===== config.mk =====
export PLATFORM = asap7
export DESIGN_NAME = mp_alu_seq
export DESIGN_NICKNAME = d
export VERILOG_FILES = /design/src/rtl/alu_pkg.sv /design/src/rtl/alu_limb.sv /design/src/rtl/mp_alu_seq.sv
export SDC_FILE = /design/constraint.sdc
export NUM_CORES = 1
export LEC_CHECK = 0
export ABC_AREA = 1
export BUFFER_PORTS_ARGS = -buffer_cell BUFx2_ASAP7_75t_R
export CAP_MARGIN = 20
export CORE_ASPECT_RATIO = 0.5
export CORE_MARGIN = 1.5
export CORE_UTILIZATION = 55
export CORNER = BC
export CTS_CLUSTER_SIZE = 24
export DETAILED_ROUTE_END_ITERATION = 8
export PLACE_DENSITY = 0.8
export SYNTH_ARGS = -nofsm -noshare
export SYNTH_HDL_FRONTEND = slang
export SYNTH_HIERARCHICAL = 1
export SYNTH_MINIMUM_KEEP_SIZE = 0
export SYNTH_SLANG_ARGS = --single-unit

===== constraint.sdc =====
# times in ps, capacitances in fF
create_clock -name clk -period 490 [get_ports clk]
set_clock_uncertainty 10 [all_clocks]
set_input_delay 73.5 -clock clk [delete_from_list [all_inputs] [get_ports clk]]
set_output_delay 73.5 -clock clk [all_outputs]
set_load 1 [all_outputs]

===== src/rtl/alu_pkg.sv =====
// Shared types and chain helpers for the multi-precision sequential ALU.
package alu_pkg;

  localparam int unsigned OP_W = 4;

  typedef enum logic [OP_W-1:0] {
    OpNot   = 4'd0,
    OpAdd   = 4'd1,
    OpSub   = 4'd2,
    OpAnd   = 4'd3,
    OpOr    = 4'd4,
    OpShr   = 4'd5,
    OpShl   = 4'd6,
    OpInc   = 4'd7,
    OpXor   = 4'd8,
    OpAdc   = 4'd9,
    OpSbb   = 4'd10,
    OpAsr   = 4'd11,
    OpPass  = 4'd12,
    OpRes13 = 4'd13,
    OpRes14 = 4'd14,
    OpRes15 = 4'd15
  } op_e;

  typedef enum logic [1:0] {
    StIdle = 2'd0,
    StRun  = 2'd1,
    StDone = 2'd2
  } state_e;

  // Chain bit fed into the first processed limb.
  function automatic logic chain_init(op_e op, logic b_msb, logic carry_reg);
    case (op)
      OpSub, OpInc: chain_init = 1'b1;
      OpAdc:        chain_init = carry_reg;
      OpSbb:        chain_init = ~carry_reg;
      OpAsr:        chain_init = b_msb;
      default:      chain_init = 1'b0;
    endcase
  endfunction

  // Externally visible carry from the chain bit leaving the last processed limb.
  function automatic logic carry_from_chain(op_e op, logic chain);
    case (op)
      OpAdd, OpAdc, OpInc, OpShl, OpShr, OpAsr: carry_from_chain = chain;
      OpSub, OpSbb:                             carry_from_chain = ~chain;
      default:                                  carry_from_chain = 1'b0;
    endcase
  endfunction

endpackage


===== src/rtl/alu_limb.sv =====
// Combinational W-bit ALU slice; the chain bit carries either the adder carry or the shifted bit.
module alu_limb
  import alu_pkg::*;
#(
  parameter int unsigned W = 16
) (
  input  op_e          op_i,
  input  logic [W-1:0] a_limb_i,
  input  logic [W-1:0] b_limb_i,
  input  logic         chain_i,
  input  logic         is_msb_i,
  output logic [W-1:0] res_limb_o,
  output logic         chain_o,
  output logic         limb_zero_o,
  output logic         ovf_limb_o
);

  logic [W-1:0] x;
  logic [W-1:0] y;
  logic [W:0]   sum;

  // INC adds b to a zero operand with the chain preset to 1; SUB/SBB add the inverted b.
  always_comb begin
    x   = (op_i == OpInc) ? '0 : a_limb_i;
    y   = (op_i == OpSub || op_i == OpSbb) ? ~b_limb_i : b_limb_i;
    sum = {1'b0, x} + {1'b0, y} + {{W{1'b0}}, chain_i};
  end

  always_comb begin
    res_limb_o = '0;
    chain_o    = 1'b0;
    ovf_limb_o = 1'b0;
    case (op_i)
      OpNot:  res_limb_o = ~b_limb_i;
      OpAdd, OpSub, OpInc, OpAdc, OpSbb: begin
        res_limb_o = sum[W-1:0];
        chain_o    = sum[W];
      end
      OpAnd:  res_limb_o = a_limb_i & b_limb_i;
      OpOr:   res_limb_o = a_limb_i | b_limb_i;
      OpXor:  res_limb_o = a_limb_i ^ b_limb_i;
      OpShl: begin
        res_limb_o = {b_limb_i[W-2:0], chain_i};
        chain_o    = b_limb_i[W-1];
      end
      OpShr, OpAsr: begin
        res_limb_o = {chain_i, b_limb_i[W-1:1]};
        chain_o    = b_limb_i[0];
      end
      OpPass: res_limb_o = a_limb_i;
      default: begin
        res_limb_o = '0;
      end
    endcase
    if (is_msb_i && (op_i == OpAdd || op_i == OpSub || op_i == OpInc)) begin
      ovf_limb_o = (x[W-1] == y[W-1]) && (sum[W-1] != x[W-1]);
    end
  end

  assign limb_zero_o = (res_limb_o == '0);

endmodule


===== src/rtl/mp_alu_seq.sv =====
// Multi-precision sequential ALU: one W-bit limb per cycle, valid/ready on both sides.
module mp_alu_seq
  import alu_pkg::*;
#(
  parameter int unsigned W     = 16,
  parameter int unsigned WORDS = 2
) (
  input  logic                 clk,
  input  logic                 rst_n,
  input  logic                 in_valid,
  output logic                 in_ready,
  input  logic [OP_W-1:0]      op,
  input  logic [W*WORDS-1:0]   a,
  input  logic [W*WORDS-1:0]   b,
  output logic                 out_valid,
  input  logic                 out_ready,
  output logic [W*WORDS-1:0]   result,
  output logic                 zr,
  output logic                 ng,
  output logic                 carry,
  output logic                 ovf
);

  localparam int unsigned N    = W * WORDS;
  localparam int unsigned CntW = (WORDS > 1) ? $clog2(WORDS) : 1;
  localparam logic [CntW-1:0] LastCnt = CntW'(WORDS - 1);

  state_e          state_q, state_d;
  logic [CntW-1:0] cnt_q, cnt_d;
  op_e             op_q, op_d;
  logic [N-1:0]    a_q, a_d, b_q, b_d;
  logic [N-1:0]    result_q, result_d;
  logic            chain_q, chain_d;
  logic            zr_q, zr_d, ng_q, ng_d, carry_q, carry_d, ovf_q, ovf_d;
  logic            carry_reg_q, carry_reg_d;

  logic [CntW-1:0] limb_idx;
  logic [W-1:0]    a_limb, b_limb, res_limb;
  logic            is_msb, chain_out, limb_zero, ovf_limb;

  // Right shifts walk the limbs MSB-first so the shifted bit moves downwards.
  always_comb begin
    limb_idx = (op_q == OpShr || op_q == OpAsr) ? (LastCnt - cnt_q) : cnt_q;
    a_limb   = a_q[limb_idx*W +: W];
    b_limb   = b_q[limb_idx*W +: W];
    is_msb   = (limb_idx == LastCnt);
  end

  alu_limb #(
    .W (W)
  ) u_limb (
    .op_i        (op_q),
    .a_limb_i    (a_limb),
    .b_limb_i    (b_limb),
    .chain_i     (chain_q),
    .is_msb_i    (is_msb),
    .res_limb_o  (res_limb),
    .chain_o     (chain_out),
    .limb_zero_o (limb_zero),
    .ovf_limb_o  (ovf_limb)
  );

  always_comb begin
    state_d     = state_q;
    cnt_d       = cnt_q;
    op_d        = op_q;
    a_d         = a_q;
    b_d         = b_q;
    result_d    = result_q;
    chain_d     = chain_q;
    zr_d        = zr_q;
    ng_d        = ng_q;
    carry_d     = carry_q;
    ovf_d       = ovf_q;
    carry_reg_d = carry_reg_q;
    case (state_q)
      StIdle: begin
        if (in_valid) begin
          op_d     = op_e'(op);
          a_d      = a;
          b_d      = b;
          cnt_d    = '0;
          chain_d  = chain_init(op_e'(op), b[N-1], carry_reg_q);
          result_d = '0;
          zr_d     = 1'b1;
          ng_d     = 1'b0;
          carry_d  = 1'b0;
          ovf_d    = 1'b0;
          state_d  = StRun;
        end
      end
      StRun: begin
        result_d[limb_idx*W +: W] = res_limb;
        chain_d = chain_out;
        zr_d    = zr_q & limb_zero;
        if (is_msb) begin
          ng_d  = res_limb[W-1];
          ovf_d = ovf_limb;
        end
        if (cnt_q == LastCnt) begin
          carry_d = carry_from_chain(op_q, chain_out);
          state_d = StDone;
        end else begin
          cnt_d = cnt_q + 1'b1;
        end
      end
      StDone: begin
        if (out_ready) begin
          carry_reg_d = carry_q;
          state_d     = StIdle;
        end
      end
      default: state_d = StIdle;
    endcase
  end

  always_ff @(posedge clk or negedge rst_n) begin
    if (!rst_n) begin
      state_q     <= StIdle;
      cnt_q       <= '0;
      op_q        <= OpNot;
      a_q         <= '0;
      b_q         <= '0;
      result_q    <= '0;
      chain_q     <= 1'b0;
      zr_q        <= 1'b0;
      ng_q        <= 1'b0;
      carry_q     <= 1'b0;
      ovf_q       <= 1'b0;
      carry_reg_q <= 1'b0;
    end else begin
      state_q     <= state_d;
      cnt_q       <= cnt_d;
      op_q        <= op_d;
      a_q         <= a_d;
      b_q         <= b_d;
      result_q    <= result_d;
      chain_q     <= chain_d;
      zr_q        <= zr_d;
      ng_q        <= ng_d;
      carry_q     <= carry_d;
      ovf_q       <= ovf_d;
      carry_reg_q <= carry_reg_d;
    end
  end

  assign in_ready  = (state_q == StIdle);
  assign out_valid = (state_q == StDone);
  assign result    = result_q;
  assign zr        = zr_q;
  assign ng        = ng_q;
  assign carry     = carry_q;
  assign ovf       = ovf_q;

endmodule

==> impl_metrics.env, run 1 <==
export IMPL_run_status="finished clean"
export IMPL_synth_seq_area_share_pct=30.1
export IMPL_fin_nets=1435
export IMPL_grt_pass1_wl_mm=4.90
export IMPL_dr_wl_m3_mm=1.44
export IMPL_worst_path_max_fanout=30
export IMPL_yosys_top_cells_area="DFFASRHQNx1 30%, NOR2x1 10%, AO21x1 8.8%"
export IMPL_synth_common_cells="164 x INVx1, 158 x NOR2x1, 139 x AO21x1, 109 x DFFASRHQNx1, 107 x NAND2x1"
export IMPL_worstHoldPathType="reg -> reg"
export IMPL_die_area_sq_um=359
export IMPL_critPathArrivalTime_ps=498
export IMPL_port_buffer_count=109
export IMPL_dp_hpwl_mm=2.52
export IMPL_timing_worst_setup_path_type="reg -> reg"
export IMPL_numCtsBuffers=9
export IMPL_synth_cell_area_sq_um=137
export IMPL_avgSynthCellArea_sq_um=0.122
export IMPL_clkSinkCount=109
export IMPL_ys_seq_elements=109
export IMPL_syn_to_final_growth_pct=14.3
export IMPL_fp_dieW_um=25.4
export IMPL_gp_congestion=0.632
export IMPL_num_io_pins=110
export IMPL_netlist_area_leader_share_pct=30.1
export IMPL_htree_levels=3
export IMPL_place_area_sq_um=151
export IMPL_synth_main_ff_cell="DFFASRHQNx1"
export IMPL_rsz0062_at_grt="true"
export IMPL_cp_end_kind="flip-flop"
export IMPL_yosys_area_top_type="DFFASRHQNx1"
export IMPL_cts_tree="done"
export IMPL_grt_total_usage_pct=10.6
export IMPL_drc_errors=0
export IMPL_core_area_sq_um=241
export IMPL_totalWireLength_mm=3.17
export IMPL_start_util_pct=57.1
export IMPL_wire_per_inst_um=2.19
export IMPL_synth_async_reset_ratio_pct=100
export IMPL_routed_wl_m4_um=444
export IMPL_critPathLaunchType="flip-flop"
export IMPL_clk_pin_slew_ps=18
export IMPL_routed_via_density=7.34
export IMPL_fmax_mhz=2090
export IMPL_drt_first_iter_violations=382
export IMPL_critPathRequiredTime_ps=510
export IMPL_holdWs_ps=28.3
export IMPL_setup_violations=0
export IMPL_fin_area_sq_um=157
export IMPL_fin_crit_sh_pct=97.6
export IMPL_fin_crit_ps=478
export IMPL_firstDrtPassIters=6
export IMPL_clk_latency_ps=46
export IMPL_grt_pass1_vias=9559
export IMPL_maxCapViolCount=0
export IMPL_wl_m2_mm=1.17
export IMPL_num_vias=10600
export IMPL_maxSlewViolCount=0
export IMPL_antenna_left=0
export IMPL_tightestPinTransition_ps=205
export IMPL_n_antenna_cell=0
export IMPL_grt_max_degree=93
export IMPL_ctsLongestPathBuffers=2
export IMPL_drive_gt1_share_pct=22.5
export IMPL_ys_warn_count=33
export IMPL_finalHoldViolations=0
export IMPL_die_y_um=14.2
export IMPL_relSlewSlack_pct=35.9
export IMPL_row_count=40
export IMPL_root_buffer="BUFx8"
export IMPL_synth_most_common_cell="INVx1"
export IMPL_syn_inst=1127
export IMPL_yosys_cell_types_count=42
export IMPL_overflow=0
==> layout by cell type, fill, tap and decap left out, types with 12 or more instances in the layout <==
master       instances
AND2x2              21
AND3x1              20
AO21x1             136
AO32x1              12
AOI21x1             80
BUFx2              110
BUFx3               55
DFFASRHQNx1        109
INVx1              158
INVx2               13
NAND2x1            105
NAND2x2             19
NAND3x1             40
NOR2x1             156
NOR2x2              13
OA21x2              17
OAI21x1             94
TIEHIx1            109
XOR2x2              12
==> cell families (layout without fill, tap and decap cells) <==
| kind of cell | Yosys count | in the layout | share of synthesized area, % |
|---|---|---|---|
| buf+inv | 234 | 364 | 9.73 |
| other cells | 1 | 109 | 0.0318 |
| simple gates | 398 | 399 | 29.4 |
| compound gates | 368 | 368 | 28.8 |
| flops | 109 | 109 | 30.1 |
| fa+ha+maj | 4 | 4 | 0.488 |
| xor+xnor | 13 | 13 | 1.52 |
==> critical path, stage by stage, from the launching register on <==
cell and delay (ps):
DFFASRHQNx1 60, INVx3 17, NAND2x2 10, NOR2x1 9, OAI21x1 17, NAND2x2 27, BUFx10 29, NOR2x1 11
AO21x2 26, INVx2 12, NAND2x1 14, NAND2x2 16, XOR2x2 27, NOR2x1 17, AND3x1 27, NAND2x1 9
OAI21x1 15, XOR2x2 28, AOI21x1 11, INVx1 9, AND3x1 23, NAND2x1 13, OAI21x1 9
==> per-layer routing <==
metal  up-vias  track usage [%]  part of all wire [%]
M6           2                0                 0.095
M3         817             19.9                    45
M1        4017                -                     -
M7           -                0                     0
M4         127             4.13                    14
M5           4             2.37                   3.4
M2        5640             25.5                    37
==> cell type report <==
| class | count | area, sq um |
|---|---|---|
| fill | 1273 | 83.8 |
| multi-input combinational | 784 | 83.4 |
| sequential | 109 | 41.3 |
| timing repair buffer | 174 | 14.3 |
| inverter | 174 | 8.02 |
| tie | 109 | 4.77 |
| tap | 80 | 2.33 |
| clock buffer | 10 | 1.65 |
| clock inverter | 6 | 1.33 |
==> through the flow <==
stage	setup WS (ps)	util (%)	setup TNS, ps	instances
after floorplan	-13.0	-	-20.9	1235
after global placement	7.42	62.7	0	1404
after detailed placement	-2.59	62.7	-7.11	1405
after CTS	0.368	64.1	0	1424
after global routing	-2.96	65.2	-7.27	1446
final	11.9	65.2	0	1446
==> path summary, 6_finish.rpt <==
kind | startpoint | end | slack, ps | cells past startpoint
worst min-delay path | result[5] | result[5] | 28 | 1
min in group asynchronous | rst_n | b_q[7] | 48 | 1
worst max register to register | op_q[2] | result[31] | 12 | 22
max in group asynchronous | rst_n | ovf | 311 | 2
worst min register to register | result[5] | result[5] | 28 | 1
worst max-delay path | op_q[2] | result[31] | 12 | 22
==> timing repair <==
item                                    in CTS  in global routing
hold buffers                                 0                  0
setup buffers                                3                 21
pin swaps                                    0                 15
resized for setup                            0                 17
gates cloned                                 0                  1
endpoints found under the setup margin       3                  6
Power of run 1 is not shown: default switching activity piles up to over one toggle a cycle in this logic, so the estimate is an artifact.
==> run 2: changes to the inputs <==
- CORE_UTILIZATION: 55 -> 65
- PLACE_DENSITY: 0.8 -> 0.88
- clock period: 490 -> 570 ps (I/O delays scaled with it)
==> impl_metrics.env, run 2 (synthesized netlist as in run 1, its figures left out) <==
export IMPL_run_status="complete, but fails checks"
export IMPL_violations="slew limit"
export IMPL_fmax_mhz=1800
export IMPL_port_buffer_count=109
export IMPL_drive_gt1_share_pct=18.6
export IMPL_finalHoldViolations=0
export IMPL_cp_end_kind="flip-flop"
export IMPL_row_count=37
export IMPL_maxSlewViolCount=60
export IMPL_n_antenna_cell=0
export IMPL_totalWireLength_mm=3.08
export IMPL_relSlewSlack_pct=-22.5
export IMPL_mostFrequentLayoutCell="INVx1"
export IMPL_fin_area_sq_um=151
export IMPL_place_area_sq_um=149
export IMPL_numCtsBuffers=9
export IMPL_fp_dieW_um=23.6
export IMPL_grt_total_usage_pct=11.9
export IMPL_setup_violations=0
export IMPL_ctsLongestPathBuffers=2
export IMPL_grt_max_degree=110
export IMPL_root_buffer="BUFx4"
export IMPL_htree_levels=3
export IMPL_holdPathStages=1
export IMPL_core_area_sq_um=205
export IMPL_fin_crit_sh_pct=97.7
export IMPL_fin_nets=1385
export IMPL_fin_crit_ps=557
export IMPL_die_y_um=13.3
export IMPL_syn_to_final_growth_pct=9.90
export IMPL_start_util_pct=67.0
export IMPL_drt_first_iter_violations=261
export IMPL_critical_path_max_stage_delay_ps=69
export IMPL_postCtsHoldBufs=0
export IMPL_grt_pass1_vias=9503
export IMPL_clk_latency_ps=54
export IMPL_ctsResizeCount=0
export IMPL_num_vias=10500
export IMPL_clkSinkCount=109
export IMPL_timing_worst_setup_path_type="reg -> reg"
export IMPL_critPathArrivalTime_ps=586
export IMPL_rsz0062_at_grt="false"
export IMPL_worstHoldPathType="reg -> reg"
export IMPL_worst_path_max_fanout=28
export IMPL_gp_congestion=0.612
export IMPL_clk_pin_slew_ps=26
export IMPL_overflow=0
export IMPL_num_io_pins=110
export IMPL_drc_errors=0
export IMPL_die_area_sq_um=313
export IMPL_critPathLaunchType="flip-flop"
export IMPL_maxCapViolCount=0
export IMPL_final_cell_mix="164 x INVx1, 158 x NOR2x1, 139 x AO21x1"
export IMPL_tightestPinTransition_ps=392
export IMPL_cp_slowest_cell="DFFASRHQNx1"
export IMPL_wire_per_inst_um=2.21
export IMPL_path_cells="INVx4 -> NOR2x2 -> NAND2x2 -> NAND3x1 -> NAND2x2 -> BUFx6f -> BUFx6f -> AO21x1 -> INVx1 -> NAND3x1 -> AOI21x1 -> NOR2x1 -> NOR2x1 -> AOI21x1 -> OAI21x1 -> NAND2x1 -> OAI21x1 -> XOR2x2 -> AOI21x1 -> INVx1 -> AND3x1 -> NAND2x1 -> OAI21x1"
export IMPL_reg2reg_depth=23
export IMPL_dp_hpwl_mm=2.48
export IMPL_critPathRequiredTime_ps=599
export IMPL_grt_pass1_wl_mm=4.89
export IMPL_firstDrtPassIters=4
export IMPL_antenna_left=0
export IMPL_setup_tns_ps=0
export IMPL_cts_tree="done"
export IMPL_routed_via_density=7.56
export IMPL_cts_setup_buffers=0
run 2: layout make-up:
type,instances,area (sq um)
multi-input combinational,783,82.9
fill,1069,53.9
sequential,109,41.3
timing repair buffer,125,9.70
inverter,174,7.93
tie,109,4.77
tap,74,2.16
clock inverter,6,1.30
clock buffer,10,0.991
run 2: metrics by stage:
stage,hold WS [ps],worst slack (ps),utilization (%),std cells
after CTS,28.1,24.7,73.7,1390
after global placement,28.1,40.5,72.5,1373
after global routing,26.0,0.814,73.7,1390
after floorplan,26.9,36.4,-,1235
final,28.5,12.9,73.7,1390
after detailed placement,28.3,31.4,72.6,1374
run 2: worst max-delay path: cells and delay by family (launching register included):
kind / cells / cell delay (ps)
AO/OA/AOI/OAI: 7 / 115
AND/OR/NAND/NOR: 10 / 191
XOR/XNOR: 1 / 27
buffers and inverters: 5 / 109
flip-flops: 1 / 69
run 2: metal layers:
metal	vias to the layer above	wire [um]	global-route usage, %
M7	-	0	0
M6	0	0	0
M5	0	76	2.29
M4	96	514	4.78
M3	903	1400	22.2
M2	5589	1080	29.2
M1	3917	-	-
run 2: worst paths after layout:
check	start	to	slack (ps)
setup / recovery	op_q[1]	result[31]	13
hold / removal	result[20]	result[20]	29
setup reg to reg	op_q[1]	result[31]	13
hold reg to reg	result[20]	result[20]	29
max in group asynchronous	rst_n	a_q[22]	398
min in group asynchronous	rst_n	result[20]	29
Power of run 2 is left out for the same reason.
==> run 3: changes to the inputs <==
- CELL_PAD_IN_SITES_DETAIL_PLACEMENT: default -> 1
- CELL_PAD_IN_SITES_GLOBAL_PLACEMENT: default -> 1
- CORE_UTILIZATION: 65 -> 51
- PLACE_DENSITY: 0.88 -> default
- PLACE_DENSITY_LB_ADDON: default -> 0.1
==> impl_metrics.env, run 3 (synthesized netlist as in run 1, its figures left out) <==
export IMPL_fp_dieW_um=26.2
export IMPL_critical_path_max_stage_delay_ps=63
export IMPL_drc_errors=0
export IMPL_start_util_pct=52.3
export IMPL_grt_total_usage_pct=11.1
export IMPL_reg2reg_slack_ps=25
export IMPL_overflow=0
export IMPL_die_area_sq_um=383
export IMPL_clkSinkCount=109
export IMPL_worst_path_stages=23
export IMPL_n_antenna_cell=0
export IMPL_cp_end_kind="flip-flop"
export IMPL_final_util_pct=58.1
export IMPL_wire_per_inst_um=2.43
export IMPL_firstDrtPassIters=5
export IMPL_totalWireLength_mm=3.42
export IMPL_root_buffer="BUFx8"
export IMPL_min_to="result[12]"
export IMPL_path_delay_family="simple AND/OR/NAND/NOR gates"
export IMPL_port_buffer_count=109
export IMPL_critPathRequiredTime_ps=589
export IMPL_crit_path_frequent_cell="OAI21x1"
export IMPL_path_buf_inv=5
export IMPL_drive_gt1_share_pct=18.9
export IMPL_drt_first_iter_violations=235
export IMPL_worstHoldPathType="reg -> reg"
export IMPL_numCtsBuffers=9
export IMPL_fmax_mhz=1830
export IMPL_dp_hpwl_mm=2.76
export IMPL_ctsLongestPathBuffers=2
export IMPL_fin_crit_ps=545
export IMPL_reg2reg_from="op_q[2]"
export IMPL_gp_congestion=0.618
export IMPL_setup_tns_ps=0
export IMPL_hold_start="result[12]"
export IMPL_final_cell_mix="164 x INVx1, 158 x NOR2x1, 139 x AO21x1"
export IMPL_core_area_sq_um=263
export IMPL_tightestPinTransition_ps=209
export IMPL_grt_max_degree=87
export IMPL_rsz0062_at_grt="false"
export IMPL_clk_latency_ps=48
export IMPL_cts_tree="done"
export IMPL_clk_pin_slew_ps=18
export IMPL_holdPathStages=1
export IMPL_finalHoldViolations=0
export IMPL_antenna_left=0
export IMPL_mostFrequentLayoutCell="INVx1"
export IMPL_cp_slowest_cell="DFFASRHQNx1"
export IMPL_timing_worst_setup_path_type="reg -> reg"
export IMPL_fin_nets=1390
export IMPL_num_vias=10400
export IMPL_num_io_pins=110
export IMPL_row_count=42
export IMPL_grt_pass1_wl_mm=5.34
export IMPL_worst_path_max_fanout=23
export IMPL_maxSlewViolCount=0
export IMPL_fin_crit_sh_pct=95.6
export IMPL_maxCapViolCount=0
export IMPL_holdWs_ps=27.9
export IMPL_run_status="finished clean"
export IMPL_setup_violations=0
export IMPL_r2r_end="ng"
export IMPL_die_y_um=14.6
export IMPL_htree_levels=3
export IMPL_grt_pass1_vias=9818
export IMPL_postCtsHoldBufs=0
export IMPL_routed_via_density=7.37
export IMPL_critPathLaunchType="flip-flop"
export IMPL_num_fill_cells=2028
export IMPL_reg2reg_depth=23
export IMPL_relSlewSlack_pct=34.7
export IMPL_critPathArrivalTime_ps=565
export IMPL_syn_to_final_growth_pct=11.1
export IMPL_path_cells="INVx3 -> NAND2x1 -> NOR2x1 -> OAI21x1 -> NAND2x2 -> BUFx6f -> BUFx6f -> AO21x1 -> INVx1 -> NAND3x1 -> AOI21x1 -> NOR2x1 -> NOR2x1 -> AOI21x1 -> OAI21x1 -> NAND2x1 -> OAI21x1 -> XOR2x2 -> AOI21x1 -> INVx1 -> AND3x1 -> NAND2x1 -> OAI21x1"
[run 3: cell type report]
class	instances	area, sq um	area share (%)
multi-input cells	783	82.9	54.3
flip-flops and latches	109	41.3	27.1
repair buffers	130	10.2	6.69
inverters	174	7.93	5.19
tie cells	109	4.77	3.12
well taps	84	2.45	1.60
clock buffers	10	1.65	1.08
clock inverters	6	1.52	0.993
[run 3: worst reg2reg max path: stages (launching register included)]
cell         delay (ps)
DFFASRHQNx1          63
INVx3                26
NAND2x1              16
NOR2x1               12
OAI21x1              14
NAND2x2              34
BUFx6f               30
BUFx6f               21
AO21x1               37
INVx1                26
NAND3x1              25
AOI21x1              11
NOR2x1               21
NOR2x1               22
AOI21x1              18
OAI21x1              18
NAND2x1              14
OAI21x1              13
XOR2x2               27
AOI21x1              12
INVx1                12
AND3x1               24
NAND2x1              13
OAI21x1               9
[run 3: how the worst max path moves through the flow]
| stage | start | to | slack (ps) |
|---|---|---|---|
| global placement | op_q[1] | zr | 40 |
| CTS | op_q[1] | ng | 26 |
| floorplan | op_q[0] | zr | 36 |
| finish | op_q[2] | ng | 25 |
| global route | op_q[0] | ng | 3 |
| detailed placement | op_q[1] | ng | 31 |
[run 3: per-layer routing]
metal | vias up | global-route usage, % | wire length, um
M7 | - | 0 | 0
M6 | 0 | 0 | 0
M5 | 0 | 2.10 | 85
M4 | 83 | 4.37 | 395
M3 | 596 | 20.6 | 1550
M2 | 5752 | 27.1 | 1390
M1 | 3927 | - | -
[run 3: through the flow]
step	setup WS, ps	std cells	area [sq um]
4_1_cts	26.2	1402	152
5_1_grt	2.88	1405	153
6_report	24.9	1405	153
3_5_place_dp	30.9	1386	149
2_1_floorplan	36.4	1235	142
3_3_place_gp	40.4	1385	149
[run 3: timing repair]
item                                    CTS  global route
endpoints found under the hold margin     0             0
setup buffers                             0             3
endpoints found under the setup margin    0             2
resized for setup                         0             0
Power of run 3 is left out for the same reason.
